The PDK used here is ASAP7 with modified .lib files: the timing, capacitance and power values were changed, while the .lef, .gds and wire RC files are unchanged. All results below are for the modified .lib, and differ from what the original PDK gives.

===== config.mk =====
export PLATFORM = asap7
export DESIGN_NAME = debounce_pulse
export DESIGN_NICKNAME = d
export VERILOG_FILES = /design/src/rtl/debounce_pulse.sv
export SDC_FILE = /design/constraint.sdc
export NUM_CORES = 1
export LEC_CHECK = 0
export ABC_AREA = 0
export BC_NLDM_LIB_FILES = /design/modified/asap7sc7p5t_AO_RVT_FF_nldm_211120.lib /design/modified/asap7sc7p5t_INVBUF_RVT_FF_nldm_220122.lib /design/modified/asap7sc7p5t_OA_RVT_FF_nldm_211120.lib /design/modified/asap7sc7p5t_SIMPLE_RVT_FF_nldm_211120.lib /design/modified/asap7sc7p5t_SEQ_RVT_FF_nldm_220123.lib
export BUFFER_PORTS_ARGS = -buffer_cell BUFx2_ASAP7_75t_R
export CORE_UTILIZATION = 50
export CORNER = BC
export CTS_CLUSTER_SIZE = 8
export DETAILED_ROUTE_END_ITERATION = 16
export PLACE_DENSITY = 0.7
export REMOVE_ABC_BUFFERS = 1
export SETUP_SLACK_MARGIN = 5.0
export SLEW_MARGIN = 20
export SYNTH_ARGS = -nofsm -noshare
export SYNTH_HDL_FRONTEND = slang
export SYNTH_SLANG_ARGS = --single-unit

===== constraint.sdc =====
# times in ps, capacitances in fF
create_clock -name clk -period 300 [get_ports clk]
set_clock_uncertainty 20 [all_clocks]
set_input_delay 15 -clock clk [delete_from_list [all_inputs] [get_ports clk]]
set_output_delay 15 -clock clk [all_outputs]
set_load 2 [all_outputs]

===== src/rtl/debounce_pulse.sv =====
// debounce_pulse: 2-flop synchronizer plus stability-qualified FSM producing a clean level and change strobes.
// Optional DEBOUNCE_GLITCH_CNT_EN adds a saturating glitch_count output counting aborted qualifications.
module debounce_pulse #(
   parameter int STABLE_CYCLES = 4,
   parameter int CNT_W         = 16,
   parameter bit RESET_LEVEL   = 1'b0
) (
   input  logic       clk,
   input  logic       rst,
   input  logic       din,
`ifdef DEBOUNCE_GLITCH_CNT_EN
   output logic [7:0] glitch_count,
`endif
   output logic       level,
   output logic       rise_pulse,
   output logic       fall_pulse,
   output logic       chg_pulse
);
   typedef enum logic [1:0] {STABLE_LO, CHK_HI, STABLE_HI, CHK_LO} state_t;
   state_t            state_q, state_d;
   logic [CNT_W-1:0]  cnt_q, cnt_d;
   logic              s1_q, s2_q;
   logic              level_q, level_d;
   logic              rise_q, rise_d, fall_q, fall_d, chg_q;
   logic              done;
   assign done = cnt_q == CNT_W'(STABLE_CYCLES);
   always_comb begin
      state_d = state_q;
      cnt_d   = '0;
      level_d = level_q;
      rise_d  = 1'b0;
      fall_d  = 1'b0;
      case (state_q)
         STABLE_LO: if (s2_q) begin
            state_d = CHK_HI;
            cnt_d   = CNT_W'(1);
         end
         CHK_HI: if (!s2_q) state_d = STABLE_LO;
            else if (done) begin
               state_d = STABLE_HI;
               level_d = 1'b1;
               rise_d  = 1'b1;
            end else cnt_d = cnt_q + CNT_W'(1);
         STABLE_HI: if (!s2_q) begin
            state_d = CHK_LO;
            cnt_d   = CNT_W'(1);
         end
         default: if (s2_q) state_d = STABLE_HI;
            else if (done) begin
               state_d = STABLE_LO;
               level_d = 1'b0;
               fall_d  = 1'b1;
            end else cnt_d = cnt_q + CNT_W'(1);
      endcase
   end
   always_ff @(posedge clk) begin
      if (rst) begin
         s1_q    <= RESET_LEVEL;
         s2_q    <= RESET_LEVEL;
         state_q <= RESET_LEVEL ? STABLE_HI : STABLE_LO;
         cnt_q   <= '0;
         level_q <= RESET_LEVEL;
         rise_q  <= 1'b0;
         fall_q  <= 1'b0;
         chg_q   <= 1'b0;
      end else begin
         s1_q    <= din;
         s2_q    <= s1_q;
         state_q <= state_d;
         cnt_q   <= cnt_d;
         level_q <= level_d;
         rise_q  <= rise_d;
         fall_q  <= fall_d;
         chg_q   <= rise_d | fall_d;
      end
   end
`ifdef DEBOUNCE_GLITCH_CNT_EN
   logic [7:0] gcnt_q;
   logic       abort;
   assign abort = (state_q == CHK_HI && !s2_q) || (state_q == CHK_LO && s2_q);
   always_ff @(posedge clk) begin
      if (rst) gcnt_q <= '0;
      else if (abort && gcnt_q != 8'hff) gcnt_q <= gcnt_q + 8'd1;
   end
   assign glitch_count = gcnt_q;
`endif
   assign level      = level_q;
   assign rise_pulse = rise_q;
   assign fall_pulse = fall_q;
   assign chg_pulse  = chg_q;
endmodule


===== asap7_excerpts/config.mk =====
# Excerpt of asap7/config.mk
# The design's config.mk overrides what is set with ?=.
export DONT_USE_CELLS          = *x1p*_ASAP7* *xp*_ASAP7*
export DONT_USE_CELLS          += SDF* ICG*
export PLACE_DENSITY ?= 0.60
export MIN_ROUTING_LAYER       ?= M2
export MIN_CLK_ROUTING_LAYER   ?= M4
export MAX_ROUTING_LAYER       ?= M7

===== asap7_excerpts/tech.lef =====
# Excerpt of asap7/lef/asap7_tech_1x_201209.lef
LAYER M1
  TYPE ROUTING ;
  DIRECTION VERTICAL ;
  PITCH 0.036 ;
  WIDTH 0.018 ;
END M1
LAYER M2
  TYPE ROUTING ;
  DIRECTION HORIZONTAL ;
  WIDTH 0.018 ;
  PITCH 0.045 0.036 ;
END M2
LAYER M3
  TYPE ROUTING ;
  DIRECTION VERTICAL ;
  PITCH 0.036 ;
  WIDTH 0.018 ;
END M3
LAYER M4
  TYPE ROUTING ;
  DIRECTION HORIZONTAL ;
  PITCH 0.048 ;
  WIDTH 0.024 ;
END M4
LAYER M5
  TYPE ROUTING ;
  DIRECTION VERTICAL ;
  PITCH 0.048 ;
  WIDTH 0.024 ;
END M5
LAYER M6
  TYPE ROUTING ;
  DIRECTION HORIZONTAL ;
  PITCH 0.064 ;
  WIDTH 0.032 ;
END M6
LAYER M7
  TYPE ROUTING ;
  DIRECTION VERTICAL ;
  PITCH 0.064 ;
  WIDTH 0.032 ;
  TYPE ROUTING ;
  DIRECTION VERTICAL ;
END M7
# Excerpt of asap7/lef/asap7sc7p5t_28_R_1x_220121a.lef
SITE asap7sc7p5t
  CLASS CORE ;
  SIZE 0.054 BY 0.270 ;
END asap7sc7p5t

===== asap7_excerpts/setRC.tcl =====
# Excerpt of asap7/setRC.tcl
# Resistance in kohm and capacitance in fF, per um of wire. Final timing uses extracted values instead.
set_layer_rc -layer M2 -resistance 4.62311E-02 -capacitance 1.84542E-01
set_layer_rc -layer M3 -resistance 3.63251E-02 -capacitance 1.53955E-01
set_layer_rc -layer M4 -resistance 2.03083E-02 -capacitance 1.89434E-01
set_layer_rc -layer M5 -resistance 1.93005E-02 -capacitance 1.71593E-01
set_layer_rc -layer M6 -resistance 1.18619E-02 -capacitance 1.76146E-01
set_layer_rc -layer M7 -resistance 1.25311E-02 -capacitance 1.47030E-01
set_wire_rc -signal -resistance 3.23151E-02 -capacitance 1.73323E-01
set_wire_rc -clock -resistance 5.13971E-02 -capacitance 1.44549E-01

===== asap7_excerpts/modified/cells.lib =====
/* modified .lib (not the original values) */
/* Excerpt of the modified library that the flow read. It holds, for a selection of cell families,
   the type with the most total area after synthesis of run 1. It also covers part of the worst
   setup path after layout of run 1. Delay tables are given for some arcs of that path, cut to the
   rows and columns near its slews and loads. Where several tables fit an arc's edges, the slowest
   sets its delay; tables that set no delay on this path are left out. The other tables are samples,
   cut to their first index points. All files have the units and conditions of the first. Everything
   else is left out. */
/* /design/modified/asap7sc7p5t_AO_RVT_FF_nldm_211120.lib (modified) */
library (asap7sc7p5t_AO_RVT_FF_nldm_211120) {
  delay_model : table_lookup;
  capacitive_load_unit (1,ff);
  leakage_power_unit : "1pW";
  time_unit : "1ps";
  voltage_unit : "1V";
  input_threshold_pct_fall : 50;
  input_threshold_pct_rise : 50;
  nom_voltage : 0.77;
  output_threshold_pct_fall : 50;
  output_threshold_pct_rise : 50;
  slew_lower_threshold_pct_fall : 10;
  slew_lower_threshold_pct_rise : 10;
  slew_upper_threshold_pct_fall : 90;
  slew_upper_threshold_pct_rise : 90;
  lu_table_template (delay_template_7x7_x1) {
    variable_1 : input_net_transition;
    variable_2 : total_output_net_capacitance;
  }
  cell (AOI211x1_ASAP7_75t_R) {
    area : 0.17496;
    leakage_power () {
      value : 81.0281;
    }
    pin (Y) {
      direction : output;
      function : "(!A1 * !B * !C) + (!A2 * !B * !C)";
      timing () {
        related_pin : "A1";
        timing_sense : negative_unate;
        timing_type : combinational;
        cell_fall (delay_template_7x7_x1) {
          index_1 ("40, 80, 160");
          index_2 ("0.72, 1.44, 2.88");
          values ( \
            "10.2864, 12.4116, 16.3765", \
            "12.9444, 15.5445, 19.9185", \
            "16.8394, 20.0461, 25.5295" \
          );
        }
      }
    }
    pin (A1) {
      direction : input;
      capacitance : 1.11724;
    }
    pin (A2) {
      direction : input;
      capacitance : 1.21634;
    }
    pin (B) {
      direction : input;
      capacitance : 1.18959;
    }
    pin (C) {
      direction : input;
      capacitance : 1.29281;
    }
  }
}
/* /design/modified/asap7sc7p5t_INVBUF_RVT_FF_nldm_220122.lib (modified) */
library (asap7sc7p5t_INVBUF_RVT_FF_nldm_211120) {
  lu_table_template (delay_template_7x7_x1) {
    variable_1 : input_net_transition;
    variable_2 : total_output_net_capacitance;
  }
  cell (BUFx2_ASAP7_75t_R) {
    area : 0.0729;
    leakage_power () {
      value : 166.999;
    }
    pin (Y) {
      direction : output;
      function : "A";
    }
    pin (A) {
      direction : input;
      capacitance : 0.709762;
    }
  }
  cell (BUFx3_ASAP7_75t_R) {
    area : 0.08748;
    pin (Y) {
      direction : output;
      function : "A";
      timing () {
        related_pin : "A";
        timing_sense : positive_unate;
        timing_type : combinational;
        cell_fall (delay_template_7x7_x1) {
          index_1 ("10, 20, 40");
          index_2 ("11.52, 23.04, 46.08");
          values ( \
            "16.4952, 23.0399, 35.9315", \
            "18.726, 25.2655, 38.1434", \
            "22.2737, 28.8442, 41.7289" \
          );
        }
      }
    }
    pin (A) {
      direction : input;
      capacitance : 0.853021;
    }
  }
  cell (INVx1_ASAP7_75t_R) {
    area : 0.04374;
    leakage_power () {
      value : 67.8417;
    }
    pin (Y) {
      direction : output;
      function : "!A";
      timing () {
        related_pin : "A";
        timing_sense : negative_unate;
        timing_type : combinational;
        cell_rise (delay_template_7x7_x1) {
          index_1 ("5, 10, 20");
          index_2 ("0.72, 1.44");
          values ( \
            "4.32437, 5.96865", \
            "5.55498, 7.36882", \
            "7.29653, 9.70586" \
          );
        }
      }
    }
    pin (A) {
      direction : input;
      capacitance : 0.861482;
    }
  }
}
/* /design/modified/asap7sc7p5t_OA_RVT_FF_nldm_211120.lib (modified) */
library (asap7sc7p5t_OA_RVT_FF_nldm_211120) {
  lu_table_template (delay_template_7x7_x1) {
    variable_1 : input_net_transition;
    variable_2 : total_output_net_capacitance;
  }
  cell (OA211x2_ASAP7_75t_R) {
    area : 0.11664;
    pin (Y) {
      direction : output;
      function : "(A1 * B * C) + (A2 * B * C)";
      timing () {
        related_pin : "C";
        timing_sense : positive_unate;
        timing_type : combinational;
        when : "(A1 * A2 * B)";
        cell_fall (delay_template_7x7_x1) {
          index_1 ("20, 40");
          index_2 ("1.44, 2.88, 5.76");
          values ( \
            "35.4659, 38.71, 43.8295", \
            "43.3411, 46.5874, 51.6921" \
          );
        }
      }
    }
    pin (A1) {
      direction : input;
      capacitance : 0.611518;
    }
    pin (A2) {
      direction : input;
      capacitance : 0.644573;
    }
    pin (B) {
      direction : input;
      capacitance : 0.493829;
    }
    pin (C) {
      direction : input;
      capacitance : 0.505405;
    }
  }
  cell (OAI21x1_ASAP7_75t_R) {
    area : 0.11664;
    leakage_power () {
      value : 171.245;
    }
    pin (Y) {
      direction : output;
      function : "(!A1 * !A2) + (!B)";
    }
    pin (A1) {
      direction : input;
      capacitance : 1.40031;
    }
    pin (A2) {
      direction : input;
      capacitance : 1.21918;
    }
    pin (B) {
      direction : input;
      capacitance : 1.55815;
    }
  }
}
/* /design/modified/asap7sc7p5t_SIMPLE_RVT_FF_nldm_211120.lib (modified) */
library (asap7sc7p5t_SIMPLE_RVT_FF_nldm_250407) {
  lu_table_template (delay_template_7x7) {
    variable_1 : input_net_transition;
    variable_2 : total_output_net_capacitance;
  }
  power_lut_template (power_template_7x7) {
    variable_1 : input_transition_time;
    variable_2 : total_output_net_capacitance;
  }
  cell (AND3x1_ASAP7_75t_R) {
    area : 0.08748;
    cell_leakage_power : 156.692;
    leakage_power () {
      value : 156.692;
    }
    pin (Y) {
      direction : output;
      function : "(A * B * C)";
      internal_power () {
        related_pin : "C";
        rise_power (power_template_7x7) {
          index_1 ("5, 10");
          index_2 ("0.72, 1.44, 2.88");
          values ( \
            "0.452656, 0.464949, 0.479783", \
            "0.439309, 0.451469, 0.466349" \
          );
        }
      }
    }
    pin (A) {
      direction : input;
      capacitance : 0.836252;
    }
    pin (B) {
      direction : input;
      capacitance : 0.783932;
    }
    pin (C) {
      direction : input;
      capacitance : 0.826134;
    }
  }
  cell (AND5x1_ASAP7_75t_R) {
    area : 0.11664;
    pin (Y) {
      direction : output;
      function : "(A * B * C * D * E)";
      timing () {
        related_pin : "E";
        timing_sense : positive_unate;
        timing_type : combinational;
        cell_rise (delay_template_7x7) {
          index_1 ("10, 20");
          index_2 ("5.76, 11.52");
          values ( \
            "39.0685, 53.2298", \
            "39.9693, 54.1299" \
          );
        }
      }
    }
    pin (A) {
      direction : input;
      capacitance : 0.7242;
    }
    pin (B) {
      direction : input;
      capacitance : 0.66693;
    }
    pin (C) {
      direction : input;
      capacitance : 0.665121;
    }
    pin (D) {
      direction : input;
      capacitance : 0.664709;
    }
    pin (E) {
      direction : input;
      capacitance : 0.717318;
    }
  }
  cell (NAND2x1_ASAP7_75t_R) {
    area : 0.08748;
    cell_leakage_power : 93.4692;
    leakage_power () {
      value : 93.4692;
    }
    pin (Y) {
      direction : output;
      function : "(!A) + (!B)";
      timing () {
        related_pin : "A";
        timing_sense : negative_unate;
        timing_type : combinational;
        cell_rise (delay_template_7x7) {
          index_1 ("5, 10");
          index_2 ("0.72, 1.44");
          values ( \
            "8.29779, 10.4402", \
            "10.0516, 12.2068" \
          );
        }
      }
    }
    pin (A) {
      direction : input;
      capacitance : 1.43504;
    }
    pin (B) {
      direction : input;
      capacitance : 1.43713;
    }
  }
  cell (NOR2x1_ASAP7_75t_R) {
    area : 0.08748;
    cell_leakage_power : 98.6267;
    leakage_power () {
      value : 98.6267;
    }
    pin (Y) {
      direction : output;
      function : "(!A * !B)";
      timing () {
        related_pin : "A";
        timing_sense : negative_unate;
        timing_type : combinational;
        cell_rise (delay_template_7x7) {
          index_1 ("5, 10, 20");
          index_2 ("0.72, 1.44");
          values ( \
            "5.56019, 7.10824", \
            "6.55892, 8.15638", \
            "7.8456, 9.75021" \
          );
        }
      }
    }
    pin (A) {
      direction : input;
      capacitance : 1.07855;
    }
    pin (B) {
      direction : input;
      capacitance : 1.09315;
    }
  }
  cell (OR4x1_ASAP7_75t_R) {
    area : 0.10206;
    cell_leakage_power : 112.679;
    leakage_power () {
      value : 112.679;
    }
    pin (Y) {
      direction : output;
      function : "(A) + (B) + (C) + (D)";
      timing () {
        related_pin : "A";
        timing_sense : positive_unate;
        timing_type : combinational;
        cell_rise (delay_template_7x7) {
          index_1 ("5, 10");
          index_2 ("0.72, 1.44");
          values ( \
            "7.24975, 8.74663", \
            "8.28562, 9.7843" \
          );
        }
      }
    }
    pin (A) {
      direction : input;
      capacitance : 0.808024;
    }
    pin (B) {
      direction : input;
      capacitance : 0.754783;
    }
    pin (C) {
      direction : input;
      capacitance : 0.753171;
    }
    pin (D) {
      direction : input;
      capacitance : 0.775445;
    }
  }
  cell (XOR2x2_ASAP7_75t_R) {
    area : 0.16038;
    cell_leakage_power : 249.198;
    leakage_power () {
      value : 249.198;
    }
    pin (Y) {
      direction : output;
      function : "(A * !B) + (!A * B)";
      timing () {
        related_pin : "A";
        timing_sense : non_unate;
        timing_type : combinational;
        cell_rise (delay_template_7x7) {
          index_1 ("5, 10");
          index_2 ("1.44, 2.88, 5.76");
          values ( \
            "24.175, 26.8806, 31.4864", \
            "25.7107, 28.4206, 33.0254" \
          );
        }
      }
      internal_power () {
        related_pin : "B";
        rise_power (power_template_7x7) {
          index_1 ("5, 10, 20");
          index_2 ("1.44, 2.88, 5.76");
          values ( \
            "1.62775, 1.64475, 1.6728", \
            "1.61233, 1.63277, 1.65497", \
            "1.60361, 1.62278, 1.64764" \
          );
        }
      }
    }
    pin (A) {
      direction : input;
      capacitance : 1.34437;
    }
    pin (B) {
      direction : input;
      capacitance : 1.46035;
    }
  }
}
/* /design/modified/asap7sc7p5t_SEQ_RVT_FF_nldm_220123.lib (modified) */
library (asap7sc7p5t_SEQ_RVT_FF_nldm_220123) {
  lu_table_template (delay_template_7x7) {
    variable_1 : input_net_transition;
    variable_2 : total_output_net_capacitance;
  }
  power_lut_template (passive_power_template_7x1) {
    variable_1 : input_transition_time;
  }
  cell (DFFHQNx1_ASAP7_75t_R) {
    area : 0.2916;
    leakage_power () {
      value : 236.596;
    }
    pin (QN) {
      direction : output;
      function : "IQN";
      timing () {
        related_pin : "CLK";
        timing_sense : non_unate;
        timing_type : rising_edge;
        cell_rise (delay_template_7x7) {
          index_1 ("10, 20");
          index_2 ("2.88, 5.76, 11.52");
          values ( \
            "41.4279, 50.0167, 65.0299", \
            "43.8705, 52.4415, 67.4411" \
          );
        }
      }
    }
    pin (CLK) {
      direction : input;
      capacitance : 0.51679;
      internal_power () {
        when : "(!D * !QN)";
        fall_power (passive_power_template_7x1) {
          index_1 ("5, 10");
          values ( \
            "0.934321, 0.926779" \
          );
        }
      }
    }
    pin (D) {
      direction : input;
      capacitance : 0.615136;
    }
    ff (IQN,IQNN) {
      clocked_on : "CLK";
      next_state : "!D";
    }
  }
}

Results with the modified .lib:
Cells and area after synthesis of run 1, for the excerpt's cell types
{ "synth_cell_usage": {"columns": ["cell", "count", "total_area_um2"], "rows": [
  ["DFFHQNx1", 24, 6.998],
  ["AND3x1", 11, 0.962],
  ["XOR2x2", 5, 0.802],
  ["OAI21x1", 6, 0.700],
  ["OR4x1", 6, 0.612],
  ["AOI211x1", 3, 0.525],
  ["INVx1", 12, 0.525],
  ["NAND2x1", 4, 0.350],
  ["OA211x2", 3, 0.350],
  ["AND5x1", 2, 0.233],
  ["NOR2x1", 2, 0.175],
  ["BUFx2", 2, 0.146],
  ["other types (11)", 27, 2.945],
  ["all cells", 107, 15.324]
]} }

Worst setup path after layout of run 1, arc by arc
Extracted parasitics: loads include the wires, and delays are computed at the effective capacitance, not at the whole load.
{ "layout_launch": {"kind": "register to register", "launch_clk_at_ps": 25.0} }
{ "layout_arcs": {"columns": ["cell", "arc", "edges", "wire_delay_in_ps", "input_slew_ps", "fanout", "load_cap_fF", "cell_delay_ps", "t_out_ps"], "rows": [
  ["DFFHQNx1", "CLK->QN", "rise->rise", 0.0, 19.6, 6, 6.05, 52.9, 77.8],
  ["AND4x1", "D->Y", "rise->rise", 0.5, 42.0, 1, 1.02, 23.0, 101.4],
  ["AND5x1", "E->Y", "rise->rise", 0.1, 11.2, 6, 6.95, 41.8, 143.3],
  ["AOI211x1", "A1->Y", "rise->fall", 0.6, 44.3, 1, 0.93, 11.2, 155.1],
  ["BUFx3", "A->Y", "fall->fall", 0.1, 13.8, 15, 13.41, 17.2, 172.3],
  ["OA211x2", "C->Y", "fall->fall", 2.5, 21.3, 1, 0.70, 34.3, 209.2]
]} }
{ "layout_path_end": {"arrival_ps": 209.2, "required_time_ps": 305.0, "slack_ps": 95.8} }

Results with the modified .lib:
==> impl_metrics.ini, run 1 <==
[run_status]
status = completed

[cts]
tritoncts = built
cts_buffer_depth = 2
root_buffer = BUFx2
numCtsBuffers = 3
h-tree-depth = 1
cts_resized = 0
insertion_delay_ps = 26
cts.reportedPaths.clkPinSlew_ps = 20
clock_sinks = 24

[timing]
whs_ps = 1.17
fin_tns_setup_ps = 0
slew_violations = 0
finalHoldViolCount = 0
fin_crit_ps = 204
fin_crit_sh_pct = 68.1
maxSlewHeadroom_pct = 85.2
tightest_slew_ps = 47.4
rsz0062_at_grt = no
finalSetupViolations = 0
setup_ws_ps = 95.8
fmax_ghz = 4.90

[detailed_routing]
wl_m4_um = 11
routed_wl_um = 220
route.detailed.drc = 0
ant_nets = 0
routedWlPerCell_um = 1.36
wl_m3_um = 113
first_pass_iters = 3
drt_iter0_drc = 28
m2_length_um = 89
num_vias = 960
vias_per_cell = 5.93

[critical_path]
end_kind = flip-flop
cp_data_arrival_time_ps = 209
crit_type = flip-flop to flip-flop
required_ps = 305
cp-start-kind = flip-flop
path_max_fanout = 15
rrSetupSlack_ps = 96

[final_layout]
multi_input_area_um2 = 7.51
final_cell_area_um2 = 17.5
layout.cells.non_filler = 162
post-route-util_pct = 58.9
fillers = 138
syn_to_final_growth_pct = 14.4
n_antenna_cell = 0
drive_gt1_share_pct = 30.3
fin_nets = 127
seqCellArea_um2 = 7.00

[floorplanning]
die_width_um = 7.54
dieArea_um2 = 56.8
initial_utilization_pct = 51.5
num_io_pins = 7
rows = 20
die_h_um = 7.54
coreArea_um2 = 29.7

[logic_synthesis]
synth_cells = 107
yosysSeqAreaShare_pct = 45.7
yosysTopAreaCell = DFFHQNx1
avgSynthCellArea_um2 = 0.143
synth_area_um2 = 15.3
synth_cell_types = 23
yosys_warnings = 1
synth_top_area_share_pct = 45.7
ys_ff_latch = 24
yosys-top-cells-area = DFFHQNx1 (46%), AND3x1 (6.3%), XOR2x2 (5.2%)

[global_routing]
track_usage_pct = 5.23
grt-ovfl-total = 0
grt_max_degree = 16
grt_pass1_wl_um = 389
grt_pass1_vias = 920

[power_and_ir_drop]
p_int_mw = 0.184
p_sw_share_pct = 18.3
power_leakage_nw = 17.8
p_switching_mw = 0.0411
peakVddDrop_v = 0.00517
p_clk_share_pct = 24.8
sequentialPowerShare_pct = 69.9
p_total_mw = 0.225
power_frac_comb_pct = 5.4
powerDensity_nw_per_um2 = 12800

[place]
placed_cell_area_um2 = 16.7
dp_hpwl_um = 166
gp_congestion = 0.477
post-place-ws_ps = 93.3
io_buffers = 6
placedCellCount = 151

[job]
drv_cap = 0

[worst_hold_path]
min_path_type = input pin to flip-flop
cells in the final DEF, fill, tap and decap left out:
cell / count
DFFHQNx1: 24
BUFx2: 17
INVx1: 12
AND3x1: 11
AND2x2: 8
OR4x1: 6
OR3x1: 6
OAI21x1: 6
AND4x1: 5
XOR2x2: 5
NAND2x1: 4
AOI211x1: 3
OA211x2: 3
AND5x1: 2
NOR2x1: 2
AND5x2: 1
OR2x2: 1
OR5x1: 1
NAND3x1: 1
NOR3x1: 1
AO21x1: 1
XNOR2x2: 1
BUFx3: 1
timing repair:
item / in CTS / in global routing
hold buffers: 8 / 0
endpoints found under the hold margin: 6 / 0
setup buffers: 0 / 0
power groups by stage:
| stage | Clock, mW | Combinational (mW) | Sequential, mW |
|---|---|---|---|
| 5_1_grt | 0.0585 | 0.0126 | 0.157 |
| 2_1_floorplan | 0 | 0.00635 | 0.163 |
| 3_5_place_dp | 0 | 0.00916 | 0.163 |
| 4_1_cts | 0.0558 | 0.0120 | 0.157 |
| 6_report | 0.0557 | 0.0121 | 0.157 |
| 3_3_place_gp | 0 | 0.00905 | 0.163 |
worst paths after layout:
check	from	cells past startpoint	end
max	cnt_q[1]$_SDFF_PP0_	5	cnt_q[14]$_SDFF_PP0_
min	din	5	s1_q$_SDFF_PP0_
max reg2reg	cnt_q[1]$_SDFF_PP0_	5	cnt_q[14]$_SDFF_PP0_
min reg2reg	s1_q$_SDFF_PP0_	1	s2_q$_SDFF_PP0_
per-layer routing:
metal,share of wire [%],vias to the layer above,GRT usage [%]
M7,0,-,0
M6,0,0,0
M5,2.3,0,1.98
M4,5.0,8,1.65
M3,51,32,10.7
M2,40,512,11.2
M1,-,408,-
worst max-delay path, stage by stage (launching register included):
cell and delay [ps]:
DFFHQNx1 53, AND4x1 23, AND5x1 42, AOI211x1 11
BUFx3 17, OA211x2 34
cells by family after synthesis:
kind of cell | count (synthesis) | share of synthesized area (%)
AO/OA/AOI/OAI | 13 | 10.8
AND/OR/NAND/NOR | 49 | 31.9
XOR/XNOR | 6 | 6.28
flip-flops | 24 | 45.7
buffers and inverters | 15 | 5.33
flip-flops by register name (all words and copies together), names as in the netlist:
signal      count
cnt_q          16
state_q         2
chg_pulse       1
fall_pulse      1
level           1
rise_pulse      1
s1_q            1
s2_q            1
cell usage after synthesis, drive strengths merged:
| cell | instances |
|---|---|
| AO21 | 1 |
| NAND2 | 4 |
| BUF | 3 |
| OA211 | 3 |
| NAND3 | 1 |
| NOR3 | 1 |
| AND4 | 5 |
| OAI21 | 6 |
| DFFHQN | 24 |
| INV | 12 |
| AND2 | 8 |
| AND5 | 3 |
| NOR2 | 2 |
| XNOR2 | 1 |
| AND3 | 11 |
| OR4 | 6 |
| OR2 | 1 |
| OR5 | 1 |
| AOI211 | 3 |
| OR3 | 6 |
| XOR2 | 5 |
layout make-up:
class,instances,area share [%]
Inverter,12,3.00
Sequential cell,24,39.9
Timing Repair Buffer,15,6.32
Multi-Input combinational cell,68,42.8
Clock buffer,3,1.25
Tap cell,40,6.66
No activity file was read; power rests on OpenSTA's default activity.
==> run 2: changes to the inputs <==
PLACE_DENSITY = 0.72   (was 0.7)
clock period = 170 ps   (was 300 ps; I/O delays follow)
Results with the modified .lib:
==> impl_metrics.ini, run 2 (same netlist as run 1, synthesis figures left out) <==
[worst_hold_path]
min_to = s1_q$_SDFF_PP0_
hold_path_startpoint = din
min_path_type = input pin to flip-flop
worstHoldPathCells = 6

[floorplanning]
dieArea_um2 = 56.8
coreArea_um2 = 29.7
die_h_um = 7.54
die_width_um = 7.54
initial_utilization_pct = 51.5
rows = 20
num_io_pins = 7

[place]
io_buffers = 6
placedCellCount = 174
dp_hpwl_um = 190
gp_congestion = 0.488
post-place-ws_ps = -4.46

[critical_path]
reg2regPathDepth = 5
crit_type = flip-flop to flip-flop
reg2reg_from = cnt_q[11]$_SDFF_PP0_
rr_endpoint = cnt_q[14]$_SDFF_PP0_
end_kind = flip-flop
crit_chain = AND4x1 > AND5x1 > BUFx6f > AOI211x1 > OA211x2
cp-start-kind = flip-flop
rrSetupSlack_ps = 3
cpPeakStageDelay_ps = 41
cpMaxStageDelayCell = DFFHQNx1
cp_data_arrival_time_ps = 174
required_ps = 177
path_max_fanout = 5

[final_layout]
reg_top3 = cnt_q (16), state_q (2)
largest_reg_flops = 16
drive_gt1_share_pct = 44.4
seqCellArea_um2 = 7.00
n_antenna_cell = 0
final_common_cell = BUFx3
layout.cells.non_filler = 191
layout_common_cells = BUFx3 (25), DFFHQNx1 (24), BUFx2 (19)
largest_register = cnt_q
fin_nets = 155
fillers = 142
syn_to_final_growth_pct = 33.9
multi_input_area_um2 = 7.92

[global_routing]
track_usage_pct = 6.37
grt-ovfl-total = 0
grt_pass1_vias = 1093
grt_max_degree = 15
grt_pass1_wl_um = 470

[timing]
rsz0062_at_grt = yes
slew_violations = 0
fin_tns_setup_ps = 0
setup_ws_ps = 2.68
finalSetupViolations = 0
whs_ps = 1.06
finalHoldViolCount = 0
fmax_ghz = 5.98
fin_crit_sh_pct = 98.4
fin_crit_ps = 167
maxSlewHeadroom_pct = 89.1
tightest_slew_ps = 34.8

[cts]
tritoncts = built
cts_buffer_depth = 2
cts.reportedPaths.clkPinSlew_ps = 23
root_buffer = BUFx2
insertion_delay_ps = 27
clock_sinks = 24
numCtsBuffers = 3
h-tree-depth = 1

[detailed_routing]
drt_iter0_drc = 29
route.detailed.drc = 0
vias_per_cell = 5.75
routedWlPerCell_um = 1.45
num_vias = 1099
ant_nets = 0
routed_wl_um = 276
first_pass_iters = 2

[power_and_ir_drop]
sequentialPowerShare_pct = 66.8
power_frac_comb_pct = 6.3
power_leakage_nw = 27.1
peakVddDrop_v = 0.0124
p_clk_share_pct = 26.9
p_switching_mw = 0.0831
powerDensity_nw_per_um2 = 20100
p_sw_share_pct = 20.1
p_int_mw = 0.330

[job]
drv_cap = 0

[run_status]
status = completed
## run 2: worst max-delay path by stage
stage                         start                     to  cells after the start
6_report       cnt_q[11]$_SDFF_PP0_   cnt_q[14]$_SDFF_PP0_                      5
4_1_cts         cnt_q[9]$_SDFF_PP0_   cnt_q[14]$_SDFF_PP0_                      5
3_5_place_dp   cnt_q[11]$_SDFF_PP0_  fall_pulse$_SDFF_PP0_                      5
2_1_floorplan   cnt_q[1]$_SDFF_PP0_   cnt_q[14]$_SDFF_PP0_                      4
5_1_grt         cnt_q[9]$_SDFF_PP0_   cnt_q[14]$_SDFF_PP0_                      5
3_3_place_gp    cnt_q[9]$_SDFF_PP0_  fall_pulse$_SDFF_PP0_                      5
## run 2: per-layer routing
layer  global-route usage [%]  wire [µm]  vias to the layer above
M1                          -          -                      465
M2                       12.6        101                      581
M3                       14.5        154                       46
M4                       1.80         16                        7
M5                       1.76          3                        0
M6                          0          0                        0
M7                          0          0                        -
## run 2: critical path, delay by kind of cell (launching register included)
family / cells / cell delay [ps]
buffers and inverters: 1 / 12
flip-flops: 1 / 41
AND/OR/NAND/NOR: 2 / 48
AO/OA/AOI/OAI: 2 / 45
## run 2: area by class of cell
cell class	count	share of cell area (%)
multi-input cells	68	38.6
flip-flops and latches	24	34.1
repair buffers	43	17.6
well taps	40	5.69
inverters	12	2.56
clock buffers	3	1.07
clock inverters	1	0.355
## run 2: timing repair
item,CTS,global route
endpoints found under the setup margin,20,19
setup buffers,4,0
hold buffers,9,0
cloned,1,0
hold endpoints to repair,6,0
resized for setup,6,1
pin swaps,13,7
## run 2: power groups by stage
stage               Combinational, mW  Clock, mW  Sequential (mW)
floorplan                      0.0112          0            0.288
finish                         0.0260      0.111            0.276
global placement               0.0187          0            0.287
CTS                            0.0257      0.110            0.276
detailed placement             0.0190          0            0.287
global route                   0.0270      0.117            0.276
## run 2: through the flow
| stage | util [%] | total power [mW] | cell area [µm²] |
|---|---|---|---|
| 6_report | 69.0 | 0.413 | 20.5 |
| 5_1_grt | 69.0 | 0.420 | 20.5 |
| 2_1_floorplan | - | 0.299 | 15.0 |
| 3_5_place_dp | 63.2 | 0.306 | 18.8 |
| 4_1_cts | 69.1 | 0.412 | 20.5 |
| 3_3_place_gp | 63.2 | 0.306 | 18.8 |
==> run 3: changes to the inputs <==
BUFFER_PORTS_ARGS = -buffer_cell BUFx4_ASAP7_75t_R   (was -buffer_cell BUFx2_ASAP7_75t_R)
Results with the modified .lib:
==> impl_metrics.ini, run 3 (same netlist as run 1, synthesis figures left out) <==
[cts]
cts.reportedPaths.clkPinSlew_ps = 20
insertion_delay_ps = 25
root_buffer = BUFx2
tritoncts = built
cts_buffer_depth = 2
h-tree-depth = 1
clock_sinks = 24
numCtsBuffers = 3

[place]
gp_congestion = 0.473
post-place-ws_ps = -5.69
io_buffers = 6
dp_hpwl_um = 184
placedCellCount = 173
placed_cell_area_um2 = 18.8

[timing]
setup_ws_ps = 5.59
fin_crit_sh_pct = 96.7
maxSlewHeadroom_pct = 88.5
tightest_slew_ps = 36.7
finalSetupViolations = 0
finalHoldViolCount = 0
rsz0062_at_grt = yes
whs_ps = 6.43
fin_tns_setup_ps = 0
slew_violations = 0
fin_crit_ps = 164
fmax_ghz = 6.08

[floorplanning]
coreArea_um2 = 29.7
die_width_um = 7.54
rows = 20
dieArea_um2 = 56.8
num_io_pins = 7
die_h_um = 7.54
initial_utilization_pct = 51.5

[power_and_ir_drop]
p_total_mw = 0.402
power_leakage_nw = 28.3
peakVddDrop_v = 0.0103
powerDensity_nw_per_um2 = 19100

[detailed_routing]
routedWlPerCell_um = 1.42
num_vias = 1133
first_pass_iters = 2
route.detailed.drc = 0
wl_m3_um = 148
ant_nets = 0
m2_length_um = 103
wl_m4_um = 18
routed_wl_um = 275
vias_per_cell = 5.87
top_layer = M5
drt_iter0_drc = 28

[final_layout]
layout_common_cells = BUFx3 (28), DFFHQNx1 (24), BUFx2 (13)
largest_register = cnt_q
layout.cells.non_filler = 193
final_common_cell = BUFx3
reg_top3 = cnt_q (16), state_q (2)
post-route-util_pct = 70.9
syn_to_final_growth_pct = 37.6
n_antenna_cell = 0
fin_nets = 158
final_cell_area_um2 = 21.1
largest_reg_flops = 16
drive_gt1_share_pct = 47.1

[critical_path]
path_max_fanout = 5
cp_data_arrival_time_ps = 163
rrSetupSlack_ps = 6
cp-start-kind = flip-flop
required_ps = 168
end_kind = flip-flop
crit_type = flip-flop to flip-flop

[job]
drv_cap = 0

[global_routing]
grt_pass1_vias = 1104
grt-ovfl-total = 0
track_usage_pct = 5.97
grt_pass1_wl_um = 453
grt_max_degree = 15

[worst_hold_path]
min_path_type = input pin to flip-flop

[run_status]
status = completed
[run 3: cell type report]
class	instances	area, µm²
clock buffers	3	0.219
well taps	40	1.17
fillers	142	8.66
flip-flops and latches	24	7.00
inverters	12	0.525
multi-input cells	68	8.12
repair buffers	46	4.05
[run 3: path summary, 6_finish.rpt]
kind / startpoint / to / cells past startpoint
max: cnt_q[0]$_SDFF_PP0_ / rise_pulse$_SDFF_PP0_ / 4
min: din / s1_q$_SDFF_PP0_ / 6
max reg2reg: cnt_q[0]$_SDFF_PP0_ / rise_pulse$_SDFF_PP0_ / 4
min reg2reg: s1_q$_SDFF_PP0_ / s2_q$_SDFF_PP0_ / 1
[run 3: timing repair]
item | 4_1_cts | 5_1_grt
cloned | 0 | 1
setup buffers | 3 | 4
hold buffers | 9 | 0
endpoints found under the setup margin | 20 | 19
resized for setup | 3 | 5
pin swaps | 3 | 11
endpoints found under the hold margin | 6 | 0
[run 3: routing by layer]
metal	track usage, %	up-vias
M3	12.9	55
M6	0	0
M2	12.5	601
M7	0	-
M5	2.13	0
M1	-	469
M4	1.37	8
[run 3: worst max-delay path, stage by stage (launching register included)]
cell	delay (ps)
DFFHQNx1	42
AND4x1	24
AND5x2	31
AND3x4	21
AND4x1	20
[run 3: where the power goes]
group	total (mW)	internal (mW)	switching [mW]
clock network	0.0970	0.0371	0.0599
registers	0.276	0.274	0.00211
logic	0.0283	0.0182	0.0102
